### src/rtl/instruction_fetch_unit.sv
// Fetch stage: owns the PC, addresses a combinational instruction memory and
// loads the IF/ID register. Handles stall, branch redirect/flush, halt and faults.
module instruction_fetch_unit #(
  parameter logic [31:0] RESET_PC   = 32'h0000_0000,
  parameter int          IMEM_BYTES = 1024,
  parameter logic [31:0] NOP_WORD   = 32'h0000_0000
) (
  input  logic        Clk,
  input  logic        Rst_n,
  input  logic        Stall,
  input  logic        BranchTaken,
  input  logic [31:0] BranchTarget,
  input  logic        Halt,
  input  logic [31:0] Instruction,
  output logic [31:0] InstrAddr,
  output logic [31:0] IF_ID_Instr,
  output logic [31:0] IF_ID_PCPlus4,
  output logic        IF_ID_Valid,
  output logic        Fault
);

  typedef enum logic [1:0] {
    IDLE   = 2'd0,
    RUN    = 2'd1,
    HALTED = 2'd2,
    FAULT  = 2'd3
  } state_t;

  localparam logic [31:0] PC_LIMIT = 32'(IMEM_BYTES);

  state_t      state_q, state_d;
  logic [31:0] pc_q, pc_d;
  logic [31:0] instr_q, instr_d;
  logic [31:0] pcp4_q, pcp4_d;
  logic        valid_q, valid_d;
  logic        fault_q, fault_d;
  logic [31:0] pc_plus4;

  assign pc_plus4 = pc_q + 32'd4;

  always_ff @(posedge Clk or negedge Rst_n) begin
    if (!Rst_n) begin
      state_q <= IDLE;
      pc_q    <= RESET_PC;
      instr_q <= NOP_WORD;
      pcp4_q  <= 32'd0;
      valid_q <= 1'b0;
      fault_q <= 1'b0;
    end else begin
      state_q <= state_d;
      pc_q    <= pc_d;
      instr_q <= instr_d;
      pcp4_q  <= pcp4_d;
      valid_q <= valid_d;
      fault_q <= fault_d;
    end
  end

  always_comb begin
    state_d = state_q;
    pc_d    = pc_q;
    instr_d = instr_q;
    pcp4_d  = pcp4_q;
    valid_d = valid_q;
    fault_d = fault_q;

    case (state_q)
      IDLE: state_d = RUN;

      RUN: begin
        if (Halt) begin
          instr_d = NOP_WORD;
          pcp4_d  = 32'd0;
          valid_d = 1'b0;
          state_d = HALTED;
        end else if (BranchTaken && (BranchTarget[1:0] != 2'b00)) begin
          fault_d = 1'b1;
          instr_d = NOP_WORD;
          pcp4_d  = 32'd0;
          valid_d = 1'b0;
          state_d = FAULT;
        end else if (BranchTaken) begin
          // Redirect discards the wrong-path word even while stalled.
          pc_d    = BranchTarget;
          instr_d = NOP_WORD;
          pcp4_d  = 32'd0;
          valid_d = 1'b0;
        end else if (Stall) begin
          pc_d = pc_q;
        end else if (pc_q >= PC_LIMIT) begin
          fault_d = 1'b1;
          instr_d = NOP_WORD;
          pcp4_d  = 32'd0;
          valid_d = 1'b0;
          state_d = FAULT;
        end else begin
          instr_d = Instruction;
          pcp4_d  = pc_plus4;
          valid_d = 1'b1;
          pc_d    = pc_plus4;
        end
      end

      HALTED, FAULT: begin
        instr_d = NOP_WORD;
        valid_d = 1'b0;
      end

      default: state_d = IDLE;
    endcase
  end

  assign InstrAddr     = pc_q;
  assign IF_ID_Instr   = instr_q;
  assign IF_ID_PCPlus4 = pcp4_q;
  assign IF_ID_Valid   = valid_q;
  assign Fault         = fault_q;

endmodule
### config.mk
export PLATFORM = asap7
export DESIGN_NAME = instruction_fetch_unit
export DESIGN_NICKNAME = d
export VERILOG_FILES = /design/src/rtl/instruction_fetch_unit.sv
export SDC_FILE = /design/constraint.sdc
export NUM_CORES = 1
export LEC_CHECK = 0
export ABC_CLOCK_PERIOD_IN_PS = 290
export BUFFER_PORTS_ARGS = -buffer_cell BUFx2_ASAP7_75t_R
export CAP_MARGIN = 20
export CELL_PAD_IN_SITES_DETAIL_PLACEMENT = 0
export CELL_PAD_IN_SITES_GLOBAL_PLACEMENT = 1
export CORE_ASPECT_RATIO = 0.6
export CORE_MARGIN = 1.5
export CORE_UTILIZATION = 38
export CORNER = BC
export DETAILED_ROUTE_END_ITERATION = 7
export PLACE_DENSITY_LB_ADDON = 0.1
export SYNTH_ARGS = -nofsm -noshare
export SYNTH_HDL_FRONTEND = slang
export SYNTH_SLANG_ARGS = --single-unit
### constraint.sdc
# times in ps, capacitances in fF
create_clock -name Clk -period 290 [get_ports Clk]
set_input_delay 29 -clock Clk [delete_from_list [all_inputs] [get_ports Clk]]
set_output_delay 29 -clock Clk [all_outputs]
set_load 5 [all_outputs]
==> flow_metrics.tcl, run 1 <==
set metrics [dict create \
    status "complete, no violations" \
    synthFlopType "DFFASRHQNx1" \
    power_density_nw_per_um2 7760 \
    critPathBufInv 0 \
    io_pins 167 \
    ff2ff_path_depth 5 \
    viasPerCell 6.67 \
    final_cell_mix "200 x BUFx2, 88 x INVx1, 79 x DFFASRHQNx1, 79 x TIEHIx1, 61 x AO32x1" \
    synth_area_per_cell_um2 0.145 \
    critPathMaxFanout 20 \
    n_antenna_cell 0 \
    worstPathArrival_ps 286 \
    initial_core_util_pct 38.7 \
    critical_path_class "reg2reg" \
    syn_area_um2 55.1 \
    nets 715 \
    leakagePower_nw 36.5 \
    final-hold-violation-count 0 \
    worst_ir_drop_vdd_mv 2.55 \
    synth_area_leaders "DFFASRHQNx1 54%, AO32x1 13%, INVx1 7.0%" \
    path_clk_slew_ps 20 \
    multi_input_area_um2 17.6 \
    synth_top_area_share_pct 54.3 \
    core_um2 142 \
    ff2ff_setup_slack_ps 46 \
    grt_pass1_vias 4434 \
    synth-seq-cells 79 \
    startpoint "InstrAddr[10]$_DFFE_PN0P_" \
    vias 4794 \
    gp_congestion 0.562 \
    portBuffers 145 \
    slowest_stage "AO21x1" \
    required_ps 332 \
    clkSinkCount 79 \
    setup_viol_count_final 0 \
    netlist_instances 380 \
    cts_tree "built" \
    synthToLayoutAreaGrowth_pct 35.4 \
    synth_warnings 1 \
    slew_headroom_pct 65.6 \
    worstPathCellList "AND4x1 -> AND5x1 -> NAND3x1 -> AO21x1 -> AO32x1" \
    max_stage_delay_ps 54 \
    fin_crit_ps 244 \
    max_clock_freq_mhz 4100 \
    drive_above_1_share_pct 38.1 \
    dp_hpwl_mm 1.15 \
    fill_cells 796 \
    max-clock-path-buffers 2 \
    grt_pass1_wl_mm 2.34 \
    drtIter0Drc 163 \
    path_delay_family "compound AO/OA/AOI/OAI gates" \
    yosysSeqAreaShare_pct 54.3 \
    slew_viol_final 0 \
    grt_usage_pct 8.02 \
    layout_commonest_cell "BUFx2" \
    ys_types 34 \
    dr.pass1.iters 4 \
    cts_root_buf "BUFx4" \
    endpoint "InstrAddr[28]$_DFFE_PN0P_" \
    yosys.area.top_type "DFFASRHQNx1" \
    die_width_um 18.5 \
    end_kind "register" \
    final.setup_skew_ps 3.35 \
    ctsHtreeMaxLevel 3 \
    grt_max_degree 51 \
    hold_class "in2reg" \
    rows 34 \
    timing.rr.end "InstrAddr[28]$_DFFE_PN0P_" \
    final_antenna_net_count 0 \
    start_kind "register" \
    numPlacedInstances 650 \
    tightest_slew_ps 110 \
    ctsHoldBuffers 53 \
    routed_wl_mm 1.54 \
    die_area_um2 229 \
    path_depth 5 \
    post_cts_resized 0 \
    r2r-start "InstrAddr[10]$_DFFE_PN0P_" \
    tns_ps 0 \
    drcViolationCount 0 \
    die_y_um 12.3 \
    rsz0062_at_grt "no" \
    grt_overflow_total 0 \
    maxCapViolCount 0 \
    cts_buffers 9 \
    seqCellArea_um2 29.9 \
    synth-async-reset-ratio_pct 100 \
    clock_latency_ps 48 \
    hp-start "BranchTarget[18]" \
    wl_per_cell_um 2.14 \
    post-route-period-util_pct 84.2 \
    instances_no_fill 719 \
    cts_setup_buffers 0 \
]
==> stage by stage <==
stage               setup WS (ps)  hold WS [ps]  power, mW  area [um2]  util [%]
finish                       45.8          3.71      0.580        74.7      52.5
global route                 39.4          1.57      0.600        74.7      52.5
CTS                          50.4          2.14      0.584        74.7      52.5
detailed placement           50.1          40.6      0.306        69.2      48.6
global placement             52.6          40.6      0.307        69.2      48.6
floorplan                    79.1          12.1      0.282        59.4         -
==> routing by layer <==
layer,wire (um),GRT usage [%]
M7,0,0
M4,201,4.16
M2,615,19.2
M6,0,0
M3,646,13.9
M5,77,2.42
==> Yosys cell counts (all sizes together), types with 4 or more instances <==
master     instances
AND2               4
AND3              10
AND4              13
AO21              10
AO32              61
BUF               49
DFFASRHQN         79
INV               88
NAND2              7
NOR2               9
OA21               5
OA211              5
OR2                4
OR3                9
OR4                5
==> state kept, by name, summed over array words and instances (netlist names) <==
signal and count:
IF_ID_PCPlus4 11, InstrAddr 32, state_q 2, IF_ID_Instr 32
Fault 1, IF_ID_Valid 1
==> cells by family (layout without fill, tap and decap cells) <==
logic type      Yosys count  after routing  synth area share [%]
compound gates           92             92                  19.3
xor+xnor                  3              3                 0.873
buf+inv                 137            310                  13.7
flops                    79             79                  54.3
other cells               2            100                 0.159
simple gates             67             67                  11.7
==> worst min-delay path by stage <==
stage	slack (ps)	end	depth (start not counted)
2_1_floorplan	12	Fault$_DFFE_PN0P_	0
3_3_place_gp	41	InstrAddr[1]$_DFFE_PN0P_	1
3_5_place_dp	41	InstrAddr[0]$_DFFE_PN0P_	1
4_1_cts	2	InstrAddr[18]$_DFFE_PN0P_	3
5_1_grt	2	InstrAddr[18]$_DFFE_PN0P_	3
6_report	4	InstrAddr[18]$_DFFE_PN0P_	3
==> worst reg2reg max path, delay by kind of cell, from the launching register on <==
family | cells | stage delay, ps
simple gates | 3 | 89
flops | 1 | 54
compound gates | 2 | 97
==> cell type report <==
| cell class | count | area share, % |
|---|---|---|
| Sequential cell | 79 | 40.1 |
| Multi-Input combinational cell | 162 | 23.5 |
| Timing Repair Buffer | 206 | 20.5 |
| Tie cell | 100 | 5.86 |
| Inverter | 88 | 5.16 |
| Tap cell | 68 | 2.66 |
| Clock buffer | 12 | 1.74 |
| Clock inverter | 4 | 0.469 |
==> where the power goes <==
| group | switching (mW) | internal [mW] | total [mW] |
|---|---|---|---|
| Sequential | 0.0000000000525 | 0.237 | 0.237 |
| Combinational | 0.0463 | 0.0320 | 0.0783 |
| Clock | 0.149 | 0.115 | 0.264 |
| Total | 0.196 | 0.384 | 0.580 |
(Power assumes the default switching activity.)
==> run 2, diff against run 1 <==
--- a/config.mk
+++ b/config.mk
@@ -5,14 +5,15 @@
 export SDC_FILE = /design/constraint.sdc
 export NUM_CORES = 1
 export LEC_CHECK = 0
-export ABC_CLOCK_PERIOD_IN_PS = 290
+export ABC_AREA = 1
+export ABC_CLOCK_PERIOD_IN_PS = 230
 export BUFFER_PORTS_ARGS = -buffer_cell BUFx2_ASAP7_75t_R
 export CAP_MARGIN = 20
 export CELL_PAD_IN_SITES_DETAIL_PLACEMENT = 0
 export CELL_PAD_IN_SITES_GLOBAL_PLACEMENT = 1
 export CORE_ASPECT_RATIO = 0.6
 export CORE_MARGIN = 1.5
-export CORE_UTILIZATION = 38
+export CORE_UTILIZATION = 40
 export CORNER = BC
 export DETAILED_ROUTE_END_ITERATION = 7
 export PLACE_DENSITY_LB_ADDON = 0.1
==> constraint.sdc (replaced) <==
# times in ps, capacitances in fF
create_clock -name Clk -period 230 [get_ports Clk]
set_input_delay 23 -clock Clk [delete_from_list [all_inputs] [get_ports Clk]]
set_output_delay 23 -clock Clk [all_outputs]
set_load 5 [all_outputs]
==> run 2 against run 1 <==
  * Power up 89%
  * Non-clock buffer count up 76
  * Synthesized area up 23%
  * Count of clock-buffer cells in the layout up 1
  * Clock power up 43%
  * First-iteration DRC count down 52%
  * Synthesized cell count up 37%
  * Critical endpoint is now InstrAddr[4]$_DFFE_PN0P_
  * Largest cell class unchanged
==> flow_metrics.tcl, run 2 <==
set metrics [dict create \
    clkSinkCount 79 \
    final-hold-violation-count 0 \
    portBuffers 145 \
    cts_buffers 9 \
    synthToLayoutAreaGrowth_pct 38.6 \
    ff2ff_setup_slack_ps 13 \
    path_clk_slew_ps 20 \
    fin_crit_ps 217 \
    instances_no_fill 952 \
    synthFlopType "DFFASRHQNx1" \
    routed_wl_mm 1.67 \
    synth_common_cells "142 x INVx1, 79 x DFFASRHQNx1, 77 x NAND2x1" \
    grt_max_degree 43 \
    max_clock_freq_mhz 4600 \
    slew_headroom_pct 76.4 \
    status "complete, no violations" \
    synth-seq-cells 79 \
    worstPathArrival_ps 253 \
    worstPathCellList "INVx1 -> NAND2x1 -> AO21x2 -> INVx8 -> AND2x4 -> NAND2x2 -> BUFx6f -> NAND2x1 -> OAI21x1" \
    viasPerCell 5.72 \
    grt_pass1_vias 5228 \
    synth_fa_ha_area_share_pct 0 \
    nets 944 \
    layout_commonest_cell "BUFx2" \
    post_cts_resized 0 \
    start_kind "register" \
    die_width_um 19.8 \
    slew_viol_final 0 \
    tightest_slew_ps 75.4 \
    ctsHtreeMaxLevel 3 \
    grt_pass1_wl_mm 2.61 \
    gp_congestion 0.533 \
    dr.pass1.iters 4 \
    core_um2 163 \
    setup_slack_ps 12.7 \
    path_delay_family "simple AND/OR/NAND/NOR gates" \
    drt-m2-wl_um 726 \
    initial_core_util_pct 41.6 \
    timing.rr.end "InstrAddr[4]$_DFFE_PN0P_" \
    yosysMostFrequentCell "INVx1" \
    maxCapViolCount 0 \
    synth_area_leaders "DFFASRHQNx1 44%, OAI21x1 11%, NAND2x1 9.9%" \
    synth_area_per_cell_um2 0.130 \
    required_ps 265 \
    leakagePower_nw 47.5 \
    clock_latency_ps 49 \
    ys_types 28 \
    dr_wl_m4_um 174 \
    drcViolationCount 0 \
    synth-simple-area-share_pct 20.9 \
    cts_setup_buffers 0 \
    critPathBufInv 3 \
    vias 5442 \
    setup_viol_count_final 0 \
    max-clock-path-buffers 2 \
    final_cell_mix "261 x BUFx2, 142 x INVx1, 79 x DFFASRHQNx1, 79 x TIEHIx1, 77 x NAND2x1" \
    numPlacedInstances 821 \
    synth_compound_area_share_pct 18.2 \
    cts_root_buf "BUFx4" \
    grt_usage_pct 8.00 \
    die_y_um 13.1 \
    yosys.area.top_type "DFFASRHQNx1" \
    dp_hpwl_mm 1.28 \
    critPathMaxFanout 12 \
    wl_m3_um 675 \
    rows 36 \
    syn_area_um2 67.7 \
    synth_warnings 1 \
    grt_overflow_total 0 \
    hold_class "in2async" \
    cts_tree "built" \
    slowest_stage "DFFASRHQNx1" \
    netlist_instances 520 \
    power.total_mw 1.09 \
    n_antenna_cell 0 \
    worst_ir_drop_vdd_mv 3.73 \
    synth_top_area_share_pct 44.2 \
    die_area_um2 259 \
    drive_above_1_share_pct 39.3 \
    final_antenna_net_count 0 \
    tns_ps 0 \
    post-route-period-util_pct 94.5 \
    drtIter0Drc 79 \
    io_pins 167 \
    dp_slack_ps 17.5 \
    power_density_nw_per_um2 11600 \
    fill_cells 980 \
    final.setup_skew_ps 3.84 \
    ctsHoldBuffers 115 \
    wl_per_cell_um 1.75 \
    end_kind "register" \
    synth_xor_area_share_pct 1.42 \
    crit_top_cell "NAND2x1" \
    synth-async-reset-ratio_pct 100 \
    critical_path_class "reg2reg" \
    r2r-start "state_q[0]$_DFFE_PN0P_" \
    ff2ff_path_depth 9 \
    synth_comb_area_leader "simple AND/OR/NAND/NOR gates" \
    rsz0062_at_grt "no" \
    max_stage_delay_ps 46 \
    yosysSeqAreaShare_pct 44.2 \
    post-route-util_pct 57.7 \
]
[run 2: cell types whose count changed after synthesis, sizes merged, moves of 6 or more]
cell	before	now
INV	88	149
NAND3	1	7
OAI22	1	20
OR3	9	1
NAND2	7	87
BUF	49	36
OAI21	2	62
AND2	4	15
AO32	61	0
AND4	13	3
NOR2	9	20
[run 2: worst register-to-register path, stage by stage, from the launching register on]
cell,delay [ps]
DFFASRHQNx1,46
INVx1,12
NAND2x1,15
AO21x2,24
INVx8,8
AND2x4,21
NAND2x2,30
BUFx6f,29
NAND2x1,13
OAI21x1,6
[run 2: cells by family (layout without fill, tap and decap cells)]
logic type | count (synthesis) | in the layout
AO/OA/AOI/OAI | 104 | 104
other | 2 | 100
buffers and inverters | 185 | 447
AND/OR/NAND/NOR | 144 | 144
XOR/XNOR | 6 | 6
flip-flops | 79 | 79
[run 2: metrics by stage]
step	hold WS, ps	cell area [um2]
after floorplan	6.10	72.0
after global placement	33.0	83.6
after detailed placement	34.6	83.6
after CTS	4.22	93.9
after global routing	0.731	93.9
final	0.105	93.9
[run 2: worst max-delay path by stage]
stage,startpoint,endpoint,slack [ps],depth (start not counted)
after detailed placement,state_q[0]$_DFFE_PN0P_,InstrAddr[3]$_DFFE_PN0P_,17,9
after global placement,state_q[0]$_DFFE_PN0P_,InstrAddr[3]$_DFFE_PN0P_,19,9
final,state_q[0]$_DFFE_PN0P_,InstrAddr[4]$_DFFE_PN0P_,13,9
after CTS,state_q[0]$_DFFE_PN0P_,InstrAddr[3]$_DFFE_PN0P_,14,9
after floorplan,state_q[0]$_DFFE_PN0P_,InstrAddr[24]$_DFFE_PN0P_,20,10
after global routing,state_q[0]$_DFFE_PN0P_,InstrAddr[2]$_DFFE_PN0P_,6,9
[run 2: layout make-up]
| class | instances | area [um2] | area share, % |
|---|---|---|---|
| clock inverters | 3 | 0.277 | 0.295 |
| multi-input cells | 254 | 27.4 | 29.2 |
| flip-flops and latches | 79 | 29.9 | 31.9 |
| tie cells | 100 | 4.37 | 4.66 |
| well taps | 72 | 2.10 | 2.24 |
| repair buffers | 282 | 21.2 | 22.6 |
| clock buffers | 13 | 1.63 | 1.74 |
| inverters | 149 | 6.88 | 7.33 |
[run 2: routing by layer]
layer,part of all wire [%],GRT usage (%)
M2,43,19.9
M3,40,13.7
M4,10,3.28
M5,5.5,2.70
M6,0,0
M7,0,0
[run 2: where the power goes]
group | total (mW) | internal (mW) | switching, mW
clock | 0.378 | 0.186 | 0.192
combinational | 0.327 | 0.137 | 0.190
sequential | 0.388 | 0.363 | 0.0259
total | 1.09 | 0.685 | 0.409
==> run 3, diff against run 2 <==
--- a/config.mk
+++ b/config.mk
@@ -16,7 +16,7 @@
 export CORE_UTILIZATION = 40
 export CORNER = BC
 export DETAILED_ROUTE_END_ITERATION = 7
-export PLACE_DENSITY_LB_ADDON = 0.1
+export PLACE_DENSITY_LB_ADDON = 0.2
 export SYNTH_ARGS = -nofsm -noshare
 export SYNTH_HDL_FRONTEND = slang
 export SYNTH_SLANG_ARGS = --single-unit
==> run 3 against run 2 <==
  * Sequential share of layout area grew 0.24 points
  * Die area is the same
  * Global-route usage shrank 0.19 points
  * First-iteration DRC count grew 20%
  * Critical path depth is the same
  * Clock power shrank 5.3%
  * Power shrank 2.4%
  * Clock skew grew 0.78 ps
  * Cell area shrank 0.76%
  * Sequential power grew 1%
  * Count of clock-buffer cells in the layout shrank 2
  * Maximum frequency shrank 1.4%
==> flow_metrics.tcl, run 3 (synthesized netlist as in run 2, its figures left out) <==
set metrics [dict create \
    crit_top_cell "NAND2x1" \
    layout_commonest_cell "BUFx2" \
    start_kind "register" \
    ff2ff_setup_slack_ps 10 \
    hold_class "in2reg" \
    wl_per_cell_um 1.71 \
    multi_input_area_um2 27.4 \
    n_antenna_cell 0 \
    critical_path_class "reg2reg" \
    hold_depth 4 \
    slowest_stage "DFFASRHQNx1" \
    die_width_um 19.8 \
    nets 938 \
    final-hold-violation-count 0 \
    fin_crit_ps 220 \
    max_clock_freq_mhz 4540 \
    max-clock-path-buffers 2 \
    drcViolationCount 0 \
    startpoint "state_q[0]$_DFFE_PN0P_" \
    final.setup_skew_ps 4.62 \
    maxCapViolCount 0 \
    final_antenna_net_count 0 \
    slew_viol_final 0 \
    gp_congestion 0.538 \
    vias 5362 \
    slew_headroom_pct 64.2 \
    max_stage_delay_ps 46 \
    fill_cells 939 \
    synthToLayoutAreaGrowth_pct 37.6 \
    core_um2 163 \
    cts_tree "built" \
    r2r-start "state_q[0]$_DFFE_PN0P_" \
    worst_ir_drop_vdd_mv 3.08 \
    grt_overflow_total 0 \
    dp_hpwl_mm 1.24 \
    grt_pass1_vias 5306 \
    die_y_um 13.1 \
    setup_viol_count_final 0 \
    timing.rr.end "InstrAddr[2]$_DFFE_PN0P_" \
    grt_usage_pct 7.81 \
    final_cell_mix "261 x BUFx2, 142 x INVx1, 79 x DFFASRHQNx1, 79 x TIEHIx1, 77 x NAND2x1" \
    power_density_nw_per_um2 11500 \
    post-route-util_pct 57.3 \
    required_ps 264 \
    worstPathCellList "INVx1 -> NAND2x1 -> AO21x2 -> INVx8 -> AND2x4 -> NAND2x2 -> BUFx6f -> NAND2x1 -> OAI21x1" \
    worstHoldEndpoint "Fault$_DFFE_PN0P_" \
    routed_wl_mm 1.62 \
    path_clk_slew_ps 20 \
    clock_latency_ps 50 \
    critPathBufInv 3 \
    drtIter0Drc 95 \
    cts_buffers 9 \
    clkSinkCount 79 \
    ff2ff_path_depth 9 \
    io_pins 167 \
    seqCellArea_um2 29.9 \
    leakagePower_nw 46.6 \
    grt_pass1_wl_mm 2.58 \
    initial_core_util_pct 41.6 \
    worstPathArrival_ps 254 \
    critPathMaxFanout 20 \
    status "complete, no violations" \
    rows 36 \
    grt_max_degree 45 \
    drive_above_1_share_pct 38.9 \
    post-route-period-util_pct 95.8 \
    power.total_mw 1.07 \
    cts_setup_buffers 0 \
    cts_root_buf "BUFx4" \
    portBuffers 145 \
    die_area_um2 259 \
    tns_ps 0 \
    viasPerCell 5.67 \
    dr.pass1.iters 4 \
    hp-start "BranchTarget[0]" \
    path_delay_family "simple AND/OR/NAND/NOR gates" \
    tightest_slew_ps 115 \
    end_kind "register" \
    rsz0062_at_grt "no" \
    ctsHtreeMaxLevel 3 \
]
[run 3: cell types whose count changed in the layout (fill, tap and decap cells not counted), sizes merged]
cell	previous run	this run
INV	152	154
BUF	295	287
[run 3: worst max path at each step]
stage,to,slack [ps],cells past startpoint
2_1_floorplan,InstrAddr[24]$_DFFE_PN0P_,20,10
3_3_place_gp,InstrAddr[3]$_DFFE_PN0P_,18,10
3_5_place_dp,InstrAddr[6]$_DFFE_PN0P_,14,10
4_1_cts,InstrAddr[6]$_DFFE_PN0P_,17,9
5_1_grt,InstrAddr[2]$_DFFE_PN0P_,4,9
6_report,InstrAddr[2]$_DFFE_PN0P_,10,9
[run 3: report_power, final]
group / switching, mW / internal (mW) / leakage, nW / total [mW]
Sequential: 0.0291 / 0.362 / 8.42 / 0.392
Clock: 0.201 / 0.157 / 1.42 / 0.358
Combinational: 0.185 / 0.133 / 36.8 / 0.318
Total: 0.415 / 0.652 / 46.6 / 1.07
[run 3: through the flow]
| step | hold slack (ps) | std cells | area (um2) | worst slack [ps] |
|---|---|---|---|---|
| floorplan | 6.10 | 618 | 72.0 | 20.0 |
| global placement | 36.0 | 814 | 82.9 | 18.0 |
| detailed placement | 36.3 | 814 | 82.9 | 14.0 |
| CTS | 4.77 | 946 | 93.2 | 16.6 |
| global route | 3.22 | 946 | 93.2 | 3.78 |
| finish | 4.07 | 946 | 93.2 | 9.70 |
[run 3: cell type report]
cell class,instances,area share [%]
Clock buffer,11,1.42
Clock inverter,5,0.501
Inverter,149,7.39
Multi-Input combinational cell,254,29.5
Sequential cell,79,32.1
Tap cell,72,2.25
Tie cell,100,4.69
Timing Repair Buffer,276,22.1
[run 3: metal layers]
layer | GRT usage [%] | routed length, um
M7 | 0 | 0
M2 | 18.7 | 695
M3 | 14.0 | 687
M6 | 0 | 0
M4 | 3.31 | 146
M5 | 2.46 | 90
[run 3: worst min-delay path: stages]
cell	delay, ps
BUFx2	11
OAI21x1	11
AO21x1	15
OAI21x1	7
[run 3: what timing repair did]
action,in CTS,in global routing
resized for setup,0,0
hold buffers,116,0
hold endpoints to repair,118,0
